===== src/rtl/key_led_pkg.sv =====
// Shared types for the key-driven LED pattern controller.
package key_led_pkg;

    typedef enum logic [1:0] {
        MODE_BLINK  = 2'd0,
        MODE_WALK_L = 2'd1,
        MODE_WALK_R = 2'd2,
        MODE_DIM    = 2'd3
    } mode_t;

    localparam int NUM_MODES = 4;

endpackage


===== src/rtl/key_led_ctrl_debounce.sv =====
// One push-button channel: 2-flop synchronizer, stability counter,
// debounced level and a single-cycle press pulse on each accepted 0->1.
module key_debounce #(
    parameter int DEB_CNT        = 8192,
    parameter bit KEY_ACTIVE_LOW = 1'b0
) (
    input  logic clk_50m,
    input  logic rst_n,
    input  logic key,
    output logic level,
    output logic press
);

    localparam int CNT_W = (DEB_CNT > 1) ? $clog2(DEB_CNT) : 1;
    localparam logic [CNT_W-1:0] CNT_LAST = CNT_W'(DEB_CNT - 1);

    logic [1:0]       sync;
    logic             synced;
    logic [CNT_W-1:0] cnt;

    assign synced = sync[1] ^ KEY_ACTIVE_LOW;

    always_ff @(posedge clk_50m) begin
        if (!rst_n) begin
            sync  <= '0;
            cnt   <= '0;
            level <= 1'b0;
            press <= 1'b0;
        end else begin
            sync  <= {sync[0], key};
            press <= 1'b0;
            if (synced == level) begin
                cnt <= '0;
            end else if (cnt == CNT_LAST) begin
                // counter only runs while synced differs, so synced=1 here means a press
                cnt   <= '0;
                level <= synced;
                press <= synced;
            end else begin
                cnt <= cnt + CNT_W'(1);
            end
        end
    end

endmodule


===== src/rtl/key_led_ctrl.sv =====
// Debounced push-buttons step an LED pattern mode; patterns advance on a
// power-of-two tick derived from a free-running counter.
//
//   state       | meaning
//   MODE_BLINK  | all LEDs follow phase, toggling each tick
//   MODE_WALK_L | single lit LED moving upward each tick
//   MODE_WALK_R | single lit LED moving downward each tick
//   MODE_DIM    | all LEDs on for 4 of every 16 cycles
module key_led_ctrl
    import key_led_pkg::*;
#(
    parameter int NUM_KEYS       = 2,
    parameter int NUM_LEDS       = 4,
    parameter int DEB_CNT        = 8192,
    parameter int TICK_W         = 26,   // must be >= 3 so counter[3:0] exists
    parameter bit KEY_ACTIVE_LOW = 1'b0
) (
    input  logic                clk_50m,
    input  logic                rst_n,
    input  logic [NUM_KEYS-1:0] key,
    output logic [NUM_KEYS-1:0] key_level,
    output logic [NUM_KEYS-1:0] key_press,
    output logic [1:0]          mode,
    output logic [NUM_LEDS-1:0] led,
    output logic                heartbeat
);

    localparam int POS_W = $clog2(NUM_LEDS);
    localparam logic [POS_W-1:0] POS_LAST = POS_W'(NUM_LEDS - 1);

    for (genvar g = 0; g < NUM_KEYS; g++) begin : g_key
        key_debounce #(
            .DEB_CNT        (DEB_CNT),
            .KEY_ACTIVE_LOW (KEY_ACTIVE_LOW)
        ) u_debounce (
            .clk_50m (clk_50m),
            .rst_n   (rst_n),
            .key     (key[g]),
            .level   (key_level[g]),
            .press   (key_press[g])
        );
    end

    logic [TICK_W:0] tick_cnt;
    logic            tick;
    logic            dim_on;

    always_ff @(posedge clk_50m) begin
        if (!rst_n) tick_cnt <= '0;
        else        tick_cnt <= tick_cnt + (TICK_W+1)'(1);
    end

    assign tick      = &tick_cnt[TICK_W-1:0];
    assign heartbeat = tick_cnt[TICK_W];
    assign dim_on    = (tick_cnt[3:0] < 4'd4);

    mode_t               mode_q, mode_d;
    logic [POS_W-1:0]    pos_q, pos_d;
    logic                phase_q, phase_d;
    logic [NUM_LEDS-1:0] led_d;
    logic                step_up, step_dn;

    assign step_up = key_press[0] & ~key_press[1];
    assign step_dn = key_press[1] & ~key_press[0];

    always_ff @(posedge clk_50m) begin
        if (!rst_n) begin
            mode_q  <= MODE_BLINK;
            pos_q   <= '0;
            phase_q <= 1'b0;
            led     <= '0;
        end else begin
            mode_q  <= mode_d;
            pos_q   <= pos_d;
            phase_q <= phase_d;
            led     <= led_d;
        end
    end

    always_comb begin
        mode_d  = mode_q;
        pos_d   = pos_q;
        phase_d = phase_q;
        led_d   = '0;

        if (step_up)      mode_d = mode_t'(mode_q + 2'd1);
        else if (step_dn) mode_d = mode_t'(mode_q - 2'd1);

        // a mode change restarts the pattern and swallows a coincident tick
        if (step_up || step_dn) begin
            phase_d = 1'b0;
            pos_d   = (mode_d == MODE_WALK_R) ? POS_LAST : '0;
        end else if (tick) begin
            phase_d = ~phase_q;
            case (mode_q)
                MODE_WALK_L: pos_d = (pos_q == POS_LAST) ? '0 : pos_q + POS_W'(1);
                MODE_WALK_R: pos_d = (pos_q == '0) ? POS_LAST : pos_q - POS_W'(1);
                default:     pos_d = pos_q;
            endcase
        end

        case (mode_q)
            MODE_BLINK:  led_d = {NUM_LEDS{phase_q}};
            MODE_WALK_L,
            MODE_WALK_R: led_d[pos_q] = 1'b1;
            MODE_DIM:    led_d = {NUM_LEDS{dim_on}};
            default:     led_d = '0;
        endcase
    end

    assign mode = mode_q;

endmodule


===== config.mk =====
export PLATFORM = asap7
export DESIGN_NAME = key_led_ctrl
export DESIGN_NICKNAME = d
export VERILOG_FILES = /design/src/rtl/key_led_pkg.sv /design/src/rtl/key_led_ctrl_debounce.sv /design/src/rtl/key_led_ctrl.sv
export SDC_FILE = /design/constraint.sdc
export NUM_CORES = 1
export LEC_CHECK = 0
export BUFFER_PORTS_ARGS = -buffer_cell BUFx4_ASAP7_75t_R
export CAP_MARGIN = 20
export CORE_MARGIN = 1.2
export CORE_UTILIZATION = 53
export CORNER = TC
export CTS_BUF_LIST = BUFx8_ASAP7_75t_R
export CTS_CLUSTER_DIAMETER = 50
export CTS_CLUSTER_SIZE = 40
export DETAILED_ROUTE_END_ITERATION = 12
export GPL_ROUTABILITY_DRIVEN = 1
export GPL_TIMING_DRIVEN = 0
export PLACE_DENSITY = 0.73
export SLEW_MARGIN = 15
export SYNTH_ARGS = -nofsm -noshare
export SYNTH_HDL_FRONTEND = slang
export SYNTH_SLANG_ARGS = --single-unit

===== constraint.sdc =====
# times in ps, capacitances in fF
create_clock -name clk_50m -period 813 [get_ports clk_50m]
set_input_delay 121.95 -clock clk_50m [delete_from_list [all_inputs] [get_ports clk_50m]]
set_output_delay 121.95 -clock clk_50m [all_outputs]
set_load 5 [all_outputs]

==> results of run 1 <==
power by group:
group          internal [mW]  switching, mW
clock network         0.0474         0.0359
logic                0.00207        0.00210
registers              0.103       0.000737
total                  0.153         0.0388
synth_stat cells:
cell      number  area share [%]
DFFHQNx1      70              47
AND3x1        36             7.2
OAI21x1       24             6.4
INVx1         23             2.3
NAND2x1       21             4.2
AND2x2        20             4.0
OR3x1         19             3.8
OR4x1         15             3.5
XOR2x2        12             4.4
OA211x2       11             3.0
OR2x2         11             2.2
BUFx2         10             1.7
OA21x2         7             1.6
AO21x1         5             1.0
AOI21x1        5             1.3
XNOR2x2        5             1.8
BUFx6f         4             1.3
OR5x1          4             1.1
AND4x1         3            0.70
NOR2x1         2            0.40
AND4x2         1            0.27
BUFx3          1            0.20
NOR3x1         1            0.37
cell families after synthesis:
kind of cell / after synthesis / synth area share, %
AOI/OAI and AO/OA: 52 / 13.4
and+or+nand+nor: 133 / 27.9
DFF: 70 / 46.9
xor gates and xnor gates: 17 / 6.27
buffers and inverters: 38 / 5.53
worst min path at each step:
stage	startpoint	to	slack [ps]
after floorplan	g_key[0].u_debounce.sync[0]	g_key[0].u_debounce.sync[1]	60
after CTS	g_key[1].u_debounce.sync[0]	g_key[1].u_debounce.sync[1]	62
after detailed placement	g_key[1].u_debounce.sync[0]	g_key[1].u_debounce.sync[1]	63
after global placement	g_key[1].u_debounce.sync[0]	g_key[1].u_debounce.sync[1]	63
final	g_key[0].u_debounce.sync[0]	g_key[0].u_debounce.sync[1]	61
after global routing	g_key[0].u_debounce.sync[0]	g_key[0].u_debounce.sync[1]	63
critical path, delay by kind of cell (launching register included):
kind,cells,cell delay [ps]
flops,1,62
simple gates,4,190
buf+inv,2,50
compound gates,1,14
per-layer routing:
metal  GRT usage [%]  wire length, µm
M3              11.1              280
M6                 0                0
M5              2.13               16
M7                 0                0
M4              2.57               33
M2              13.8              275
state kept, by name, indices dropped and copies added (netlist names):
signal                  count
g_key.u_debounce.cnt       26
g_key.u_debounce.press      2
led                         4
pos_q                       2
g_key.u_debounce.sync       4
tick_cnt                   27
phase_q                     1
g_key.u_debounce.level      2
mode                        2
through the flow:
step	hold WS, ps	total power, mW	instance area [µm²]	setup slack (ps)
2_1_floorplan	60.3	0.111	43.5	494
6_report	61.0	0.191	48.9	482
4_1_cts	62.2	0.193	48.9	482
3_3_place_gp	63.5	0.111	46.7	478
5_1_grt	62.7	0.196	48.9	474
3_5_place_dp	63.3	0.111	46.7	478
cell type report:
class	count	area share (%)
buffer	15	2.86
clock buffer	11	3.94
clock inverter	5	0.626
inverter	23	2.06
multi-input combinational	202	42.2
sequential	70	41.7
tap	64	3.82
timing repair buffer	13	2.71
==> metrics.yaml, run 1 <==
setup_path:
  critPathLaunch: "tick_cnt[3]"
  worstSetupStartpointType: "flop"
  endpoint: "phase_q"
  rr_endpoint: "phase_q"
  cp.required_ps: 853
  regToRegStartpoint: "tick_cnt[3]"
  cp_max_fo: 10
  end_kind: "flop"
  r2r_setup_slack_ps: 482
  critPathArrivalTime_ps: 371
  slowest_stage: "OR5x1"
  cp_cell_sequence: "OR5x1 > OR4x1 > BUFx6f > OR3x1 > BUFx6f > OAI21x1 > AND4x2"
  cpPeakStageDelay_ps: 72
  reg2regPathDepth: 7
  path_common_cell: "BUFx6f"
  path_class: "reg2reg"
synth:
  ys_ff_latch: 70
  ys_warn_count: 1
  synth_cell_types: 23
  synth.avg_cell_area_um2: 0.140
  yosysSeqAreaShare_pct: 46.9
  syn-num-nets: 314
  synth_cells: 310
  syn_area_um2: 43.5
die:
  dieHeight_um: 11.5
  initial_core_util_pct: 56.1
  core_region_area_um2: 77.4
  num_rows: 32
  die_w_um: 11.5
  io_pins: 15
  dieArea_um2: 131
clocking:
  numCtsBuffers: 9
  post-cts-setup-buffer-count: 0
  clockBufferDepth: 2
  worstSkewPairLatency_ps: 53
  clock_tree.root_cell: "BUFx8"
  cts_resized: 0
  cts_tree: "built"
  hold_buffers: 0
  h-tree-depth: 3
  clock-sinks: 70
  path_clk_slew_ps: 15
detailed_routing:
  drc: 0
  drt_wl_total_um: 605
  ant_nets: 0
  vias_per_cell: 6.46
  route.detailed.wl_per_inst_um: 1.50
  drtIter0Drc: 96
  vias: 2604
  first_pass_iters: 3
final_layout:
  multi_input_area_um2: 20.7
  final_cell_mix: "DFFHQNx1 (70), AND3x1 (36), INVx1 (25)"
  stdcell_count: 403
  final_nets: 338
  drive_gt1_share_pct: 32.2
  diodes: 0
  final_common_cell: "DFFHQNx1"
  fin_util_pct: 63.1
  ff_latch_area_um2: 20.4
  area_growth_pct: 12.5
  fill_cells: 437
power_and_ir_drop:
  leakagePower_nw: 47.3
  p_per_area_nw_per_um2: 3920
  peakVddDrop_uv: 1080
sta:
  max-slew-margin-rel_pct: 80.6
  skew_ps: 3.20
  worst_slew_pin_slew_ps: 61.9
  max_freq_mhz: 3020
  fin_crit_ps: 331
  rsz0062_at_grt: "no"
  slew_viol_final: 0
  finalCritPeriodShare_pct: 40.7
  setup_viol: 0
  setup-tns-final_ps: 0
  hold_viol: 0
status:
  outcome: "complete, no violations"
grt:
  grt_max_degree: 12
  grt_pass1_vias: 2473
  grt_usage_pct: 6.03
  grt_pass1_wl_um: 1060
  grt_overflow: 0
place:
  port_buffers: 13
  gp_congestion: 0.548
  placedCellCount: 387
  dpl.hpwl_um: 429
run:
  max-cap-violations: 0
worst_hold_path:
  hold_path.class: "reg2reg"
  whs_path_depth: 2
Note: power is estimated with default switching activity, not from simulation.
==> run 2: changes to the inputs <==
- PLACE_DENSITY: 0.73 -> 0.76
- clock period: 813 -> 280 ps (I/O delays scaled with it)
==> run 2 against run 1 <==
The flow now finishes with violations (negative setup slack). First-iteration DRC count decreased by 49%. Total power rose to 2.9 times the previous value. Via count up 6.3%. Routed wire length up 7.3%. Combinational power grew to 3.7 times the previous value. Clock skew is 0.21 ps higher. Final area rose by 5.6%. Non-clock buffer count rose by 30. Maximum frequency is 17% higher. Count of clock-buffer cells in the layout is 2 lower. Die area is the same. Critical path type unchanged. Largest power group unchanged.
==> metrics.yaml, run 2 (synthesis results as in run 1) <==
setup_path:
  slowest_stage: "DFFHQNx1"  # was OR5x1
  critPathBufInv: 2  # unchanged
  cp_top_family: "simple AND/OR/NAND/NOR gates"  # unchanged
  cp_max_fo: 8  # was 10
  cp_cell_sequence: "OR5x1 > OR4x1 > BUFx6f > OR3x1 > BUFx6f > OAI21x1 > AND4x2"  # unchanged
  path_class: "reg2reg"  # unchanged
  worstSetupStartpointType: "flop"  # unchanged
  end_kind: "flop"  # unchanged
  path_common_cell: "BUFx6f"  # unchanged
  cpPeakStageDelay_ps: 55  # was 72 ps
  critPathArrivalTime_ps: 326  # was 371 ps
  cp.required_ps: 322  # was 853 ps
final_layout:
  area_growth_pct: 18.8  # was 12.5%
  final_common_cell: "DFFHQNx1"  # unchanged
  fill_cells: 394  # was 437
  diodes: 0  # unchanged
  largest_register_ffs: 27  # unchanged
  final_nets: 368  # was 338
  final_cell_mix: "DFFHQNx1 (69), AND3x1 (35), BUFx3 (31)"  # was DFFHQNx1 (70), AND3x1 (36), INVx1 (25)
  top_register: "tick_cnt"  # unchanged
  top_regs: "tick_cnt x27, g_key.u_debounce.cnt x26"  # unchanged
  drive_gt1_share_pct: 38.9  # was 32.2%
  stdcell_count: 432  # was 403
detailed_routing:
  route.detailed.wl_per_inst_um: 1.50  # about the same
  routed.top_layer: "M5"  # unchanged
  wl_m2_um: 270  # was 275 µm
  drt_wl_total_um: 649  # was 605 µm
  vias_per_cell: 6.41  # was 6.46
  drtIter0Drc: 49  # was 96
  vias: 2767  # was 2604
  wl_m4_um: 43  # was 33 µm
  drc: 0  # unchanged
  ant_nets: 0  # unchanged
  first_pass_iters: 4  # was 3
  wl_m3_um: 321  # was 280 µm
clocking:
  hold_buffers: 0  # unchanged
  clock_tree.root_cell: "BUFx8"  # unchanged
  worstSkewPairLatency_ps: 53  # about the same
  path_clk_slew_ps: 16  # was 15 ps
  clockBufferDepth: 2  # unchanged
  numCtsBuffers: 9  # unchanged
  cts_tree: "built"  # unchanged
  h-tree-depth: 3  # unchanged
  clock-sinks: 70  # unchanged
grt:
  grt_max_degree: 13  # was 12
  grt_usage_pct: 6.04  # was 6.03%
  grt_overflow: 0  # unchanged
  grt_pass1_wl_um: 1080  # was 1060 µm
  grt_pass1_vias: 2564  # was 2473
sta:
  setup-tns-final_ps: -8.94  # was 0 ps
  slew_viol_final: 0  # unchanged
  worst_slew_pin_slew_ps: 62.2  # was 61.9 ps
  skew_ps: 3.41  # was 3.20 ps
  rsz0062_at_grt: "yes"  # was no
  finalCritPeriodShare_pct: 101  # was 40.7%
  max-slew-margin-rel_pct: 80.6  # about the same
  layout_setup_ws_ps: -3.77  # was 482 ps
  setup_viol: 4  # was 0
  hold_viol: 0  # unchanged
  max_freq_mhz: 3520  # was 3020 MHz
  fin_crit_ps: 284  # was 331 ps
power_and_ir_drop:
  leakagePower_nw: 54.2  # was 47.3 nW
  peakVddDrop_uv: 3280  # was 1080 µV
  fin_total_pwr_uw: 547  # was 191 µW
  p_per_area_nw_per_um2: 10600  # was 3920 nW/µm²
die:
  num_rows: 32  # unchanged
  core_region_area_um2: 77.4  # unchanged
  dieHeight_um: 11.5  # unchanged
  io_pins: 15  # unchanged
  dieArea_um2: 131  # unchanged
  die_w_um: 11.5  # unchanged
  initial_core_util_pct: 56.1  # unchanged
worst_hold_path:
  hold_path.class: "in2reg"  # was reg2reg
place:
  gp_congestion: 0.568  # was 0.548
  port_buffers: 13  # unchanged
  dpl.hpwl_um: 431  # was 429 µm
  placedCellCount: 387  # unchanged
status:
  outcome: "complete, but fails checks"  # was complete, no violations
  violations: "negative setup slack"
run:
  max-cap-violations: 0  # unchanged
==> run 2: final cells by class <==
type / instances / area [µm²] / area share [%]
repair buffers: 44 / 4.10 / 7.93
plain buffers: 14 / 1.44 / 2.79
clock inverters: 6 / 0.467 / 0.903
clock buffers: 9 / 1.57 / 3.05
flip-flops and latches: 70 / 20.4 / 39.5
multi-input cells: 202 / 20.8 / 40.2
well taps: 64 / 1.87 / 3.61
inverters: 23 / 1.01 / 1.95
==> run 2: final timing paths <==
path | depth (start not counted) | slack (ps) | to | from
setup / recovery | 7 | -4 | phase_q | tick_cnt[2]
hold / removal | 2 | 16 | g_key[0].u_debounce.sync[0] | key[0]
setup reg to reg | 7 | -4 | phase_q | tick_cnt[2]
hold reg to reg | 2 | 61 | g_key[0].u_debounce.sync[1] | g_key[0].u_debounce.sync[0]
==> run 2: through the flow <==
stage          hold WS, ps  util, %  setup WS [ps]  cell area [µm²]
6_report              15.6     66.7          -3.77             51.7
2_1_floorplan         48.0        -          -38.5             43.7
3_3_place_gp          60.5     60.5          -49.4             46.9
3_5_place_dp          61.4     60.5          -50.8             46.9
5_1_grt               14.7     66.7          -10.8             51.7
4_1_cts               15.6     65.1          -10.4             50.4
==> run 2: timing repair <==
action                     in CTS  in global routing
setup endpoints to repair      39                 34
resized for setup               1                  3
setup buffers                  19                 12
pin swaps                      15                  7
==> run 2: worst reg2reg max path: stages, from the launching register on <==
cell and delay (ps):
DFFHQNx1 55, OR5x1 53, OR4x1 39, BUFx6f 22
OR3x1 33, BUFx6f 25, OAI21x1 13, AND4x2 35
==> run 2: routing by layer <==
| layer | GRT usage (%) | vias to the layer above |
|---|---|---|
| M1 | - | 1171 |
| M2 | 13.5 | 1467 |
| M3 | 12.3 | 110 |
| M4 | 1.58 | 19 |
| M5 | 1.98 | 0 |
| M6 | 0 | 0 |
| M7 | 0 | - |
==> run 2: power by group <==
group	internal [mW]	switching, mW	total (mW)
clock	0.118	0.113	0.231
combinational	0.00766	0.00771	0.0154
sequential	0.299	0.00106	0.300
total	0.425	0.122	0.547
==> run 3: changes to the inputs <==
- SYNTH_HIERARCHICAL: unset -> 1
- SYNTH_MINIMUM_KEEP_SIZE: unset -> 0
==> run 3 against run 2 <==
The flow now finishes without violations. Clock power increased by 4%. Worst setup slack improved by 10 ps. Count of clock-buffer cells in the layout increased by 1. Via count decreased by 9.3%. Synthesized area decreased by 1.1%. Critical path depth decreased by 2. Hold slack about the same. Routed wire length decreased by 11%. Clock skew decreased by 0.37 ps.
==> metrics.yaml, run 3 <==
status:
  outcome: "complete, no violations"  # was complete, but fails checks
die:
  io_pins: 15  # unchanged
  dieHeight_um: 11.4  # was 11.5 µm
  num_rows: 32  # unchanged
  dieArea_um2: 130  # was 131 µm²
  initial_core_util_pct: 55.5  # was 56.1%
  core_region_area_um2: 77.4  # unchanged
  die_w_um: 11.4  # was 11.5 µm
final_layout:
  drive_gt1_share_pct: 40.4  # was 38.9%
  largest_register_ffs: 27  # unchanged
  fill_cells: 386  # was 394
  final_nets: 336  # was 368
  stdcell_count: 401  # was 432
  design_area_um2: 49.4  # was 51.7 µm²
  final_cell_mix: "DFFHQNx1 (70), AND3x1 (35), AND2x2 (33)"  # was DFFHQNx1 (69), AND3x1 (35), BUFx3 (31)
  diodes: 0  # unchanged
  fin_util_pct: 63.8  # was 66.7%
  top_regs: "tick_cnt x27, g_key.u_debounce/cnt x26"  # was tick_cnt x27, g_key.u_debounce.cnt x26
  final_common_cell: "DFFHQNx1"  # unchanged
  top_register: "tick_cnt"  # unchanged
  area_growth_pct: 14.8  # was 18.8%
synth:
  synthArstFlopShare_pct: 0  # unchanged
  synth_common_cells: "DFFHQNx1 (70), AND3x1 (35), AND2x2 (33), XOR2x2 (22)"  # was DFFHQNx1 (70), AND3x1 (36), OAI21x1 (24), INVx1 (23), NAND2x1 (21)
  synth_fa_ha_area_share_pct: 0  # unchanged
  yosysSeqAreaShare_pct: 47.5  # was 46.9%
  synth_cell_types: 26  # was 23
  synth_cells: 297  # was 310
  synthSimpleGateAreaFrac_pct: 28.8  # was 27.9%
  ys_ff_latch: 70  # unchanged
  synth_compound_gate_area_share_pct: 9.36  # was 13.4%
  synth_xor_area_share_pct: 11.3  # was 6.27%
  synthDominantCellAreaShare_pct: 47.5  # was 46.9%
  yosysMostFrequentCell: "DFFHQNx1"  # unchanged
  synth_top_area_cell: "DFFHQNx1"  # unchanged
  synth_comb_area_leader: "simple AND/OR/NAND/NOR gates"  # unchanged
  synth_flop_cell: "DFFHQNx1"  # unchanged
  syn_area_um2: 43.0  # was 43.5 µm²
  synth.avg_cell_area_um2: 0.145  # was 0.140 µm²
  ys_warn_count: 34  # was 1
  syn-num-nets: 301  # was 314
  synthTopCellsByArea: "DFFHQNx1 (47%), XOR2x2 (8.2%), AND3x1 (7.1%), AND2x2 (6.7%), OAI21x1 (4.9%)"  # was DFFHQNx1 (47%), AND3x1 (7.2%), OAI21x1 (6.4%), XOR2x2 (4.4%), NAND2x1 (4.2%)
detailed_routing:
  ant_nets: 0  # unchanged
  vias: 2509  # was 2767
  wl_m2_um: 243  # was 270 µm
  drc: 0  # unchanged
  wl_m4_um: 38  # was 43 µm
  route.detailed.wl_per_inst_um: 1.44  # was 1.50 µm
  drtIter0Drc: 47  # was 49
  drt_wl_total_um: 576  # was 649 µm
  first_pass_iters: 2  # was 4
  wl_m3_um: 287  # was 321 µm
  routed.top_layer: "M5"  # unchanged
  vias_per_cell: 6.26  # was 6.41
power_and_ir_drop:
  fin_total_pwr_uw: 556  # was 547 µW
  p_per_area_nw_per_um2: 11200  # was 10600 nW/µm²
  leakagePower_nw: 49.3  # was 54.2 nW
  peakVddDrop_uv: 5020  # was 3280 µV
run:
  max-cap-violations: 0  # unchanged
grt:
  grt_usage_pct: 5.73  # was 6.04%
  grt_max_degree: 13  # unchanged
  grt_pass1_wl_um: 1020  # was 1080 µm
  grt_overflow: 0  # unchanged
  grt_pass1_vias: 2450  # was 2564
setup_path:
  path_class: "reg2reg"  # unchanged
  cp_cell_sequence: "OR4x1 > OR4x1 > OR3x1 > XNOR2x1 > AND3x1"  # was OR5x1 > OR4x1 > BUFx6f > OR3x1 > BUFx6f > OAI21x1 > AND4x2
  critPathArrivalTime_ps: 313  # was 326 ps
  critPathBufInv: 0  # was 2
  path_common_cell: "OR4x1"  # was BUFx6f
  slowest_stage: "DFFHQNx1"  # unchanged
  cp.required_ps: 320  # was 322 ps
  cp_top_family: "simple AND/OR/NAND/NOR gates"  # unchanged
  cpPeakStageDelay_ps: 68  # was 55 ps
  end_kind: "flop"  # unchanged
  cp_max_fo: 5  # was 8
  worstSetupStartpointType: "flop"  # unchanged
worst_hold_path:
  hold_path.class: "in2reg"  # unchanged
sta:
  setup_viol: 0  # was 4
  hold_viol: 0  # unchanged
  max-slew-margin-rel_pct: 81.3  # was 80.6%
  rsz0062_at_grt: "no"  # was yes
  worst_hold_slack_ps: 15.6  # about the same
  worst_slew_pin_slew_ps: 59.7  # was 62.2 ps
  fin_crit_ps: 274  # was 284 ps
  skew_ps: 3.04  # was 3.41 ps
  finalCritPeriodShare_pct: 97.7  # was 101%
  slew_viol_final: 0  # unchanged
  max_freq_mhz: 3660  # was 3520 MHz
clocking:
  worstSkewPairLatency_ps: 52  # was 53 ps
  clockBufferDepth: 2  # unchanged
  cts_tree: "built"  # unchanged
  numCtsBuffers: 9  # unchanged
  cts_resized: 0  # was 1
  hold_buffers: 0  # unchanged
  h-tree-depth: 3  # unchanged
  clock-sinks: 70  # unchanged
  path_clk_slew_ps: 16  # about the same
  clock_tree.root_cell: "BUFx8"  # unchanged
place:
  dpl.hpwl_um: 405  # was 431 µm
  port_buffers: 14  # was 13
  gp_congestion: 0.530  # was 0.568
  placed_area_um2: 46.4  # was 46.9 µm²
  placedCellCount: 375  # was 387
==> run 3: changes by cell type after synthesis, moves of 3 or more <==
cell / before / now
XOR2x2: 12 / 22
AO21x1: 5 / 2
OR4x2: 0 / 5
AND2x2: 20 / 33
OR2x2: 11 / 6
OA211x2: 11 / 6
BUFx6f: 4 / 1
NAND2x1: 21 / 14
AOI21x1: 5 / 1
OAI21x1: 24 / 18
BUFx2: 10 / 4
OR5x1: 4 / 1
==> run 3: through the flow <==
step                      TNS (ps)  setup WS (ps)
after global routing             0          0.870
final                            0           6.40
after floorplan              -21.9          -8.36
after global placement       -99.4          -19.1
after CTS                        0           4.03
after detailed placement      -110          -19.8
==> run 3: worst register-to-register path, stage by stage (launching register included) <==
cell,delay (ps)
DFFHQNx1,68
OR4x1,51
OR4x1,52
OR3x1,48
XNOR2x1,17
AND3x1,26
==> run 3: layout make-up <==
type | instances | area, µm² | share of cell area [%]
multi-input combinational | 201 | 21.3 | 43.2
clock buffer | 10 | 1.75 | 3.54
inverter | 21 | 0.919 | 1.86
timing repair buffer | 25 | 2.39 | 4.84
sequential | 70 | 20.4 | 41.3
tap | 64 | 1.87 | 3.78
clock inverter | 6 | 0.437 | 0.885
buffer | 4 | 0.292 | 0.590
==> run 3: cell families after synthesis <==
family	Yosys count
simple gates	136
flops	70
compound gates	35
xor+xnor	30
buf+inv	26
==> run 3: worst paths after layout <==
check	startpoint	slack [ps]	to	cells past startpoint
worst min-delay path	key[0]	16	g_key[0].u_debounce/sync[0]	2
worst max register to register	tick_cnt[8]	6	phase_q	5
worst min register to register	tick_cnt[21]	53	tick_cnt[21]	1
worst max-delay path	tick_cnt[8]	6	phase_q	5
==> run 3: per-layer routing <==
layer	vias to the layer above	GRT usage (%)
M3	89	11.6
M6	0	0
M1	1078	-
M4	10	2.69
M5	0	1.20
M2	1332	12.3
M7	-	0
==> run 3: repair_timing <==
action                     4_1_cts  5_1_grt
setup endpoints to repair        8        1
setup buffers                    6        5
pin swaps                        1        4
==> run 3: report_power, final <==
part           total (mW)  internal, mW  leakage (nW)  switching [mW]
Sequential          0.301         0.299          15.4         0.00136
Combinational      0.0147       0.00781          31.1         0.00688
Clock               0.240         0.129          2.85           0.111
